===== config.mk =====
export PLATFORM = asap7
export DESIGN_NAME = fifo_rr_arbiter
export DESIGN_NICKNAME = d
export VERILOG_FILES = /design/src/rtl/fifo_rr_arbiter.sv
export SDC_FILE = /design/constraint.sdc
export NUM_CORES = 1
export LEC_CHECK = 0
export BUFFER_PORTS_ARGS = -buffer_cell BUFx2_ASAP7_75t_R
export CAP_MARGIN = 20
export CORE_ASPECT_RATIO = 0.7
export CORE_MARGIN = 1
export CORE_UTILIZATION = 50
export CORNER = WC
export DETAILED_ROUTE_END_ITERATION = 8
export PLACE_DENSITY = 0.81
export SLEW_MARGIN = 10
export SYNTH_ARGS = -nofsm -noshare
export SYNTH_HDL_FRONTEND = slang
export SYNTH_SLANG_ARGS = --single-unit

===== constraint.sdc =====
# times in ps, capacitances in fF
create_clock -name clk -period 500 [get_ports clk]
set_input_delay 50 -clock clk [delete_from_list [all_inputs] [get_ports clk]]
set_output_delay 50 -clock clk [all_outputs]
set_load 1 [all_outputs]

===== src/rtl/fifo_rr_arbiter.sv =====
// rtl/fifo_rr_arbiter.sv - round-robin burst arbiter merging N_CH upstream FIFOs into one registered stream
module fifo_rr_arbiter #(
  parameter int Nb    = 8,
  parameter int N_CH  = 4,
  parameter int BURST = 4,
  parameter int CW    = (N_CH > 1) ? $clog2(N_CH) : 1
) (
  input  logic                 clk,
  input  logic                 reset,
  input  logic [N_CH-1:0]      chan_en,
  input  logic [N_CH-1:0]      in_valid,
  input  logic [N_CH*Nb-1:0]   in_data,
  output logic [N_CH-1:0]      in_ready,
  output logic                 out_valid,
  input  logic                 out_ready,
  output logic [Nb-1:0]        out_data,
  output logic [CW-1:0]        out_chan,
  output logic                 busy,
  output logic [CW-1:0]        grant
);

  localparam int BW = $clog2(BURST + 1);

  typedef enum logic {IDLE, GRANT} state_t;

  state_t          state;
  state_t          state_nxt;
  logic [CW-1:0]   last;
  logic [CW-1:0]   sel;
  logic [CW-1:0]   idx;
  logic            found;
  logic [BW-1:0]   beat;
  logic [N_CH-1:0] req;
  logic            pop_ok;
  logic            cur_valid;
  logic [Nb-1:0]   cur_word;
  logic            xfer;
  logic            drained;
  logic            burst_done;

  assign req = in_valid & chan_en;

  // Pick the first requesting channel after the last one served, wrapping around.
  always_comb begin
    sel   = '0;
    found = 1'b0;
    idx   = '0;
    for (int k = 1; k <= N_CH; k++) begin
      idx = CW'((int'(last) + k) % N_CH);
      if (!found && req[idx]) begin
        sel   = idx;
        found = 1'b1;
      end
    end
  end

  // Select the valid flag and word of the granted channel.
  always_comb begin
    cur_valid = 1'b0;
    cur_word  = '0;
    for (int i = 0; i < N_CH; i++) begin
      if (grant == CW'(i)) begin
        cur_valid = in_valid[i];
        cur_word  = in_data[i*Nb +: Nb];
      end
    end
  end

  // The output register can take a new word when empty or being drained this cycle.
  assign pop_ok     = !out_valid || out_ready;
  assign busy       = (state == GRANT);
  assign xfer       = busy && pop_ok && cur_valid;
  // A stall due only to backpressure keeps the grant; an empty channel ends it.
  assign drained    = busy && pop_ok && !cur_valid;
  assign burst_done = xfer && (beat == BW'(BURST - 1));

  // Next-state decode and the pop strobe toward the granted channel.
  always_comb begin
    state_nxt = state;
    in_ready  = '0;
    case (state)
      IDLE: begin
        if (found) state_nxt = GRANT;
      end
      GRANT: begin
        if (pop_ok) in_ready = N_CH'(1) << grant;
        if (burst_done || drained) state_nxt = IDLE;
      end
      default: state_nxt = IDLE;
    endcase
  end

  // Arbitration state: FSM, current grant, round-robin pointer and beat count.
  always_ff @(posedge clk or negedge reset) begin
    if (!reset) begin
      state <= IDLE;
      grant <= '0;
      last  <= CW'(N_CH - 1);
      beat  <= '0;
    end else begin
      state <= state_nxt;
      if (state == IDLE && found) grant <= sel;
      if (busy && (burst_done || drained)) begin
        last <= grant;
        beat <= '0;
      end else if (xfer) begin
        beat <= beat + BW'(1);
      end
    end
  end

  // Output register: load on transfer, clear valid once accepted with nothing new.
  always_ff @(posedge clk or negedge reset) begin
    if (!reset) begin
      out_valid <= 1'b0;
      out_data  <= '0;
      out_chan  <= '0;
    end else if (xfer) begin
      out_valid <= 1'b1;
      out_data  <= cur_word;
      out_chan  <= grant;
    end else if (out_valid && out_ready) begin
      out_valid <= 1'b0;
    end
  end

endmodule


==> out/results.ini, run 1 <==
[run_status]
outcome=finished clean

[clock_network]
clock_latency_ps=67
cts_buffers=3
htree_levels=1
clock-root-buffer=BUFx2
clockBufferDepth=2
path_clk_slew_ps=50
cts.sinks=19
cts_setup_buffers=0
cts_tree=done

[pwr]
power.switching_w=0.0001021
p_leak_nw=237.5
power_frac_seq_pct=31.5
power.density_nw_per_um2=9396
power.internal_w=0.0001429
vdd_drop_max_v=0.002807
swShare_pct=41.64
p_total_w=0.0002452
clock_power_share_pct=6.9
pwr-share-comb_pct=61.7

[finish]
diodes=0
fin_util_pct=67.78
final_nets=291
n_fill_cell=219
final_cell_mix=68 x BUFx2, 38 x INVx1, 27 x NAND2x1
final_common_cell=BUFx2
syn_to_final_growth_pct=30.28
layout-drive-gt1-share_pct=41.70
fin_cells=285

[global_route]
grt_max_degree=36
grt_pass1_wl_um=716
grt_overflow=0
grt_usage_pct=8.145
grt_pass1_vias=1692

[floorplan]
coreArea_um2=38.51
die-height_um=7.296
floorplan.die_area_um2=69.79
rows=19
start_util_pct=52.03
io_pins=61
die_w_um=9.565

[critical_path]
cp-end-kind=output port
cp.arrival_ps=427
required_ps=450
criticalPathCategory=reg -> out
critPathLaunchType=register
cp_max_fo=35

[sta]
skew_ps=5.719
fin_crit_sh_pct=95.43
drv_slew=0
fin_crit_ps=477.1
finalSetupViolations=0
postLayoutSetupSlackWorst_ps=22.87
rsz0062_at_grt=no
fmax_mhz=2096
tns_ps=0
slew_headroom_pct=53.86
worstMarginPinSlew_ps=147.6
hold_viol_final=0

[yosys]
syn_inst=170
syn_area_um2=20.03
synth_top_area_share_pct=35.95
synth_area_leaders=DFFASRHQNx1 36%, NAND2x1 12%, OA211x2 11%
synth_async_sr_flop_share_pct=100.0
ys.flop_type=DFFASRHQNx1
synth_warnings=1
syn_avg_cell_area_um2=0.1178
yosysTopAreaCell=DFFASRHQNx1
ys_seq_area_share_pct=35.95
ys_seq_elements=19
ys_types=23

[route]
routed-wl-m4_um=59
firstDrtPassIters=4
avgRoutedWirePerCell_um=1.537
drc=0
vias=1718
drt-vias-per-instance=6.028
dr.first_iter.drc_count=46
wl_m3_um=173
routed_wirelength_um=438
antenna_left=0
wl_m2_um=163

[placement]
gp_congestion=0.5031
portBuffers=60
post-place-ws_ps=82.02
place_inst=280
dp_hpwl_um=356.4

[job]
maxCapViolCount=0

[hold_path]
worstHoldPathType=in -> async

-- logic make-up (layout without fill, tap and decap cells) --
group	count (synthesis)	count (layout)	share of synthesized area, %
and+or+nand+nor	51	51	22.42
DFF	19	19	35.95
buffers and inverters	49	108	12.95
AOI/OAI and AO/OA	50	50	28.46
other	1	19	0.2183
-- cell usage after synthesis (2+ instances only) --
library cell / number
DFFASRHQNx1: 19
BUFx6f: 2
AND3x1: 5
AO21x1: 6
OA21x2: 7
AND2x2: 4
NAND2x1: 27
OR3x1: 9
BUFx2: 8
OAI21x1: 11
AO32x1: 3
INVx1: 38
OA211x2: 19
NOR2x1: 3
-- flip-flops by register name (all words and copies together), names as in the netlist --
| signal | cells |
|---|---|
| out_valid | 1 |
| grant | 2 |
| last | 2 |
| busy | 1 |
| out_chan | 2 |
| beat | 3 |
| out_data | 8 |
-- what timing repair did --
action	4_1_cts	5_1_grt
resized for setup	0	0
hold buffers	1	0
endpoints found under the hold margin	17	0
-- per-layer routing --
| metal | up-vias | GRT usage [%] | part of all wire, % |
|---|---|---|---|
| M7 | - | 0 | 0 |
| M2 | 853 | 19.05 | 37 |
| M4 | 42 | 3.726 | 13 |
| M3 | 133 | 14.05 | 39 |
| M6 | 0 | 0 | 0 |
| M5 | 0 | 3.590 | 9.6 |
| M1 | 690 | - | - |
-- worst paths after layout --
kind                                start           to  slack (ps)  cells after the start
worst max-delay path             grant[0]  in_ready[1]          23                      4
worst min-delay path                reset  out_data[6]          12                      2
worst max register to register   grant[0]  out_data[2]          73                      5
worst min register to register    beat[2]      beat[2]          79                      1
max in group asynchronous           reset      last[0]         416                      2
min in group clk                out_ready    out_valid          16                      3
-- power by group through the flow --
stage	Combinational [W]	Sequential [W]	Clock (W)
2_1_floorplan	0.000129	0.0000718	0
3_3_place_gp	0.000150	0.0000781	0
3_5_place_dp	0.000151	0.0000782	0
4_1_cts	0.000152	0.0000771	0.0000172
5_1_grt	0.000160	0.0000786	0.0000182
6_report	0.000151	0.0000771	0.0000169
-- final cells by class --
class,count,area (um2),area share (%)
inverter,39,1.720,6.592
clock buffer,4,0.2916,1.117
multi-input combinational,101,10.19,39.05
timing repair buffer,65,4.753,18.21
sequential,19,7.203,27.60
tap,38,1.108,4.246
tie,19,0.8311,3.184
-- metrics by stage --
stage / hold slack (ps) / area, um2
final: 12.06 / 26.10
after global routing: 13.17 / 26.10
after CTS: 13.85 / 26.10
after detailed placement: 77.63 / 25.73
after global placement: 77.20 / 25.73
after floorplan: 7.158 / 20.82
-- critical path: stages, from the launching register on --
cell and delay [ps]:
DFFASRHQNx1 142, BUFx3 92, INVx1 44, AND3x1 44
BUFx2 29
Power figures use the tool's default switching activity.
==> run 2, diff against run 1 <==
--- a/config.mk
+++ b/config.mk
@@ -7,7 +7,6 @@
 export LEC_CHECK = 0
 export BUFFER_PORTS_ARGS = -buffer_cell BUFx2_ASAP7_75t_R
 export CAP_MARGIN = 20
-export CORE_ASPECT_RATIO = 0.7
 export CORE_MARGIN = 1
 export CORE_UTILIZATION = 50
 export CORNER = WC
==> run 2 against run 1 <==
Net effect: final cell count grew 3.2%; utilization grew 0.064 points; non-clock buffer count grew 1; maximum frequency grew 6.0%; clock power is essentially flat; final area grew 1.1%; die area shrank 0.59%; largest power group unchanged.
==> out/results.ini, run 2 (same netlist as run 1, synthesis figures left out) <==
[pwr]
power.density_nw_per_um2=9245  ; was 9396 nW/um2
vdd_drop_max_v=0.003728  ; was 0.002807 V
p_leak_nw=238.0  ; was 237.5 nW

[route]
avgRoutedWirePerCell_um=1.361  ; was 1.537 um
vias=1682  ; was 1718
antenna_left=0  ; unchanged
drc=0  ; unchanged
firstDrtPassIters=4  ; unchanged
routed_wirelength_um=400  ; was 438 um
dr.first_iter.drc_count=22  ; was 46
drt-vias-per-instance=5.721  ; was 6.028

[floorplan]
io_pins=61  ; unchanged
rows=23  ; was 19
floorplan.die_area_um2=69.37  ; was 69.79 um2
die-height_um=8.329  ; was 7.296 um
start_util_pct=51.50  ; was 52.03%
die_w_um=8.329  ; was 9.565 um
coreArea_um2=38.90  ; was 38.51 um2

[placement]
portBuffers=60  ; unchanged
dp_hpwl_um=325.9  ; was 356.4 um
post-place-ws_ps=106.7  ; was 82.02 ps
place_inst=289  ; was 280
gp_congestion=0.4818  ; was 0.5031

[clock_network]
cts_tree=done  ; unchanged
cts.sinks=19  ; unchanged
path_clk_slew_ps=49  ; was 50 ps
post_cts_resized=0  ; unchanged
htree_levels=1  ; unchanged
clock_latency_ps=67  ; about the same
cts_buffers=3  ; unchanged
clockBufferDepth=2  ; unchanged
clock-root-buffer=BUFx2  ; unchanged

[critical_path]
slowest_delay_ps=129  ; was 142 ps
cp-end-kind=output port  ; unchanged
criticalPathCategory=reg -> out  ; unchanged
cp.arrival_ps=400  ; was 427 ps
path_common_cell=BUFx2
crit_slowest_cell=DFFASRHQNx1  ; unchanged
critPathLaunchType=register  ; unchanged
cp_max_fo=21  ; was 35
cp_cell_sequence=BUFx2 > INVx1 > AND3x1 > BUFx2  ; was BUFx3 > INVx1 > AND3x1 > BUFx2
required_ps=450  ; about the same

[hold_path]
worstHoldPathType=in -> async  ; unchanged

[finish]
multi_input_area_um2=10.19  ; unchanged
fin_util_pct=67.84  ; was 67.78%
n_fill_cell=243  ; was 219
diodes=0  ; unchanged
regArea_um2=7.203  ; unchanged
final_common_cell=BUFx2  ; unchanged
syn_to_final_growth_pct=31.73  ; was 30.28%
final_nets=292  ; was 291
layout-drive-gt1-share_pct=41.94  ; was 41.70%
largest_reg_flops=8  ; unchanged
final_cell_mix=70 x BUFx2, 38 x INVx1, 27 x NAND2x1  ; was 68 x BUFx2, 38 x INVx1, 27 x NAND2x1
fin_cells=294  ; was 285
top_register=out_data  ; unchanged
largestRegisters=out_data x8, beat x3  ; unchanged

[global_route]
grt_pass1_wl_um=670  ; was 716 um
grt_pass1_vias=1651  ; was 1692
grt_max_degree=22  ; was 36
grt_overflow=0  ; unchanged
grt_usage_pct=7.583  ; was 8.145%

[sta]
rsz0062_at_grt=no  ; unchanged
tns_ps=0  ; unchanged
hold_viol_final=0  ; unchanged
fmax_mhz=2222  ; was 2096 MHz
fin_crit_sh_pct=90.01  ; was 95.43%
drv_slew=0  ; unchanged
skew_ps=6.424  ; was 5.719 ps
postLayoutSetupSlackWorst_ps=49.93  ; was 22.87 ps
fin_crit_ps=450.1  ; was 477.1 ps
slew_headroom_pct=58.37  ; was 53.86%
worstMarginPinSlew_ps=133.2  ; was 147.6 ps
finalSetupViolations=0  ; unchanged

[run_status]
outcome=finished clean  ; unchanged

[job]
maxCapViolCount=0  ; unchanged

[run 2: changes by cell type in the layout (fill, tap and decap cells not counted)]
cell	change
BUFx2	+2
BUFx3	-1
[run 2: worst paths after layout]
check / startpoint / to / slack [ps] / cells past startpoint
setup / recovery: grant[0] / in_ready[1] / 50 / 4
hold / removal: reset / beat[1] / 12 / 2
setup reg to reg: grant[0] / out_data[5] / 97 / 5
hold reg to reg: out_data[6] / out_data[6] / 80 / 1
max in group asynchronous: reset / last[0] / 413 / 2
min in group clk: out_ready / out_valid / 17 / 3
[run 2: cell type report]
| cell class | count | area share (%) |
|---|---|---|
| Clock buffer | 4 | 1.105 |
| Tie cell | 19 | 3.149 |
| Timing Repair Buffer | 66 | 18.23 |
| Inverter | 39 | 6.519 |
| Tap cell | 46 | 5.083 |
| Multi-Input combinational cell | 101 | 38.62 |
| Sequential cell | 19 | 27.29 |
[run 2: layer usage]
metal,vias to the layer above,routed length [um],GRT usage [%]
M1,692,-,-
M2,847,140,15.47
M3,112,179,14.72
M4,31,52,3.146
M5,0,28,4.130
M6,0,0,0
M7,-,0,0
[run 2: timing repair]
action	4_1_cts	5_1_grt
endpoints found under the hold margin	17	0
hold buffers	1	0
setup endpoints to repair	0	0
setup buffers	0	0
[run 2: critical path: cells and delay by family, from the launching register on]
kind,cells,cell delay [ps]
buffers and inverters,3,158
DFF,1,129
and+or+nand+nor,1,43
[run 2: metrics by stage]
| stage | instance area (um2) | hold WS (ps) | power, W |
|---|---|---|---|
| 2_1_floorplan | 20.82 | 7.158 | 0.0002008 |
| 3_3_place_gp | 26.03 | 77.52 | 0.0002269 |
| 3_5_place_dp | 26.03 | 77.93 | 0.0002290 |
| 4_1_cts | 26.39 | 13.92 | 0.0002452 |
| 5_1_grt | 26.39 | 14.86 | 0.0002557 |
| 6_report | 26.39 | 11.95 | 0.0002440 |
[run 2: power breakdown]
| group | switching, W | internal, W | total (W) |
|---|---|---|---|
| combinational | 0.0000736 | 0.0000770 | 0.000151 |
| clock | 0.0000102 | 0.00000634 | 0.0000166 |
| sequential | 0.0000169 | 0.0000597 | 0.0000766 |
==> run 3, diff against run 2 <==
--- a/config.mk
+++ b/config.mk
@@ -7,11 +7,13 @@
 export LEC_CHECK = 0
 export BUFFER_PORTS_ARGS = -buffer_cell BUFx2_ASAP7_75t_R
 export CAP_MARGIN = 20
+export CORE_ASPECT_RATIO = 2
 export CORE_MARGIN = 1
-export CORE_UTILIZATION = 50
+export CORE_UTILIZATION = 51
 export CORNER = WC
+export CTS_BUF_LIST = BUFx2_ASAP7_75t_R BUFx4_ASAP7_75t_R BUFx8_ASAP7_75t_R
 export DETAILED_ROUTE_END_ITERATION = 8
-export PLACE_DENSITY = 0.81
+export PLACE_DENSITY = 0.83
 export SLEW_MARGIN = 10
 export SYNTH_ARGS = -nofsm -noshare
 export SYNTH_HDL_FRONTEND = slang
==> run 3 against run 2 <==
Net effect: global-route usage increased by 0.73 points; sequential cell count did not move; setup slack lost 27 ps; critical path type unchanged.
==> out/results.ini, run 3 (same netlist as run 1, synthesis figures left out) <==
[sta]
drv_slew=0  ; unchanged
tns_ps=0  ; unchanged
finalSetupViolations=0  ; unchanged
hold_viol_final=0  ; unchanged
worstMarginPinSlew_ps=178.1  ; was 133.2 ps
slew_headroom_pct=44.33  ; was 58.37%
rsz0062_at_grt=no  ; unchanged
skew_ps=6.610  ; was 6.424 ps
fin_crit_ps=477.3  ; was 450.1 ps
fin_crit_sh_pct=95.45  ; was 90.01%
fmax_mhz=2095  ; was 2222 MHz

[placement]
dp_hpwl_um=381  ; was 325.9 um
portBuffers=60  ; unchanged
place_inst=307  ; was 289
gp_congestion=0.5104  ; was 0.4818

[finish]
multi_input_area_um2=10.19  ; unchanged
layout-drive-gt1-share_pct=41.94  ; unchanged
regArea_um2=7.203  ; unchanged
diodes=0  ; unchanged
top_register=out_data  ; unchanged
syn_to_final_growth_pct=34.28  ; was 31.73%
final_nets=292  ; unchanged
final_common_cell=BUFx2  ; unchanged
fin_cells=312  ; was 294
n_fill_cell=244  ; was 243
largest_reg_flops=8  ; unchanged
final_cell_mix=69 x BUFx2, 38 x INVx1, 27 x NAND2x1  ; was 70 x BUFx2, 38 x INVx1, 27 x NAND2x1
largestRegisters=out_data x8, beat x3  ; unchanged

[route]
dr.first_iter.drc_count=40  ; was 22
wl_m3_um=247  ; was 179 um
vias=1702  ; was 1682
routed-wl-m4_um=46  ; was 52 um
drt-vias-per-instance=5.455  ; was 5.721
routed_wirelength_um=446  ; was 400 um
avgRoutedWirePerCell_um=1.429  ; was 1.361 um
firstDrtPassIters=4  ; unchanged
antenna_left=0  ; unchanged
wl_m2_um=119  ; was 140 um
drc=0  ; unchanged

[global_route]
grt_pass1_wl_um=762  ; was 670 um
grt_pass1_vias=1799  ; was 1651
grt_usage_pct=8.311  ; was 7.583%
grt_overflow=0  ; unchanged
grt_max_degree=30  ; was 22

[floorplan]
die_w_um=6.431  ; was 8.329 um
rows=32  ; was 23
floorplan.die_area_um2=69.85  ; was 69.37 um2
start_util_pct=53.01  ; was 51.50%
coreArea_um2=37.79  ; was 38.90 um2
io_pins=61  ; unchanged
die-height_um=10.86  ; was 8.329 um

[critical_path]
critPathLaunchType=register  ; unchanged
criticalPathCategory=reg -> out  ; unchanged
required_ps=450  ; about the same
cp_max_fo=29  ; was 21
cp-end-kind=output port  ; unchanged
cp.arrival_ps=427  ; was 400 ps

[clock_network]
clock_latency_ps=68  ; was 67 ps
clockBufferDepth=2  ; unchanged
cts_tree=done  ; unchanged
htree_levels=1  ; unchanged
cts_buffers=3  ; unchanged
clock-root-buffer=BUFx2  ; unchanged
cts.sinks=19  ; unchanged
path_clk_slew_ps=49  ; about the same

[job]
maxCapViolCount=0  ; unchanged

[run_status]
outcome=finished clean  ; unchanged

[pwr]
vdd_drop_max_v=0.003293  ; was 0.003728 V
power.density_nw_per_um2=9117  ; was 9245 nW/um2
p_leak_nw=237.4  ; was 238.0 nW

[hold_path]
worstHoldPathType=in -> async  ; unchanged

run 3: changes by cell type in the layout (fill, tap and decap cells not counted), sizes merged:
cell  change
BUF       -1
INV       +1
run 3: critical path: stages (launching register included):
cell and delay (ps):
DFFASRHQNx1 129, BUFx2 101, INVx1 51, AND3x1 47, BUFx2 30
run 3: final timing paths:
check / to / slack [ps] / startpoint / cells past startpoint
worst max-delay path: in_ready[1] / 23 / grant[0] / 4
worst min-delay path: out_data[4] / 12 / reset / 2
worst max register to register: out_data[6] / 79 / grant[0] / 5
worst min register to register: beat[2] / 81 / beat[2] / 1
max in group asynchronous: last[0] / 416 / reset / 2
min in group clk: out_valid / 16 / out_ready / 3
run 3: area by class of cell:
type                       count  area share (%)
multi-input combinational    101           37.89
sequential                    19           26.78
timing repair buffer          66           17.89
tap                           64           6.938
inverter                      39           6.396
tie                           19           3.089
clock buffer                   3          0.8130
clock inverter                 1          0.2168
run 3: through the flow:
step	total power (W)	util (%)	hold WS, ps	area, um2	worst slack (ps)
finish	0.0002452	71.18	12.29	26.90	22.73
global route	0.0002570	71.18	15.39	26.90	4.306
CTS	0.0002461	71.18	13.71	26.90	23.08
detailed placement	0.0002303	70.25	77.12	26.55	84.27
global placement	0.0002288	70.25	77.10	26.55	93.74
floorplan	0.0002008	-	7.158	20.82	115.5
run 3: what timing repair did:
| item | in CTS | in global routing |
|---|---|---|
| gates resized for setup | 0 | 0 |
| hold buffers | 1 | 0 |
| hold endpoints to repair | 17 | 0 |
| endpoints found under the setup margin | 0 | 0 |
| setup buffers | 0 | 0 |
run 3: metal layers:
layer	vias up	part of all wire [%]	global-route usage, %
M3	104	55	18.71
M7	-	0	0
M5	2	7.4	4.268
M4	39	10	3.172
M2	865	27	13.82
M6	0	0	0
M1	692	-	-
run 3: report_power, final:
| group | internal (W) | leakage [nW] | total, W | switching, W |
|---|---|---|---|---|
| sequential | 0.0000597 | 45.4 | 0.0000741 | 0.0000144 |
| combinational | 0.0000771 | 189 | 0.000155 | 0.0000780 |
| clock | 0.00000527 | 3.54 | 0.0000160 | 0.0000107 |
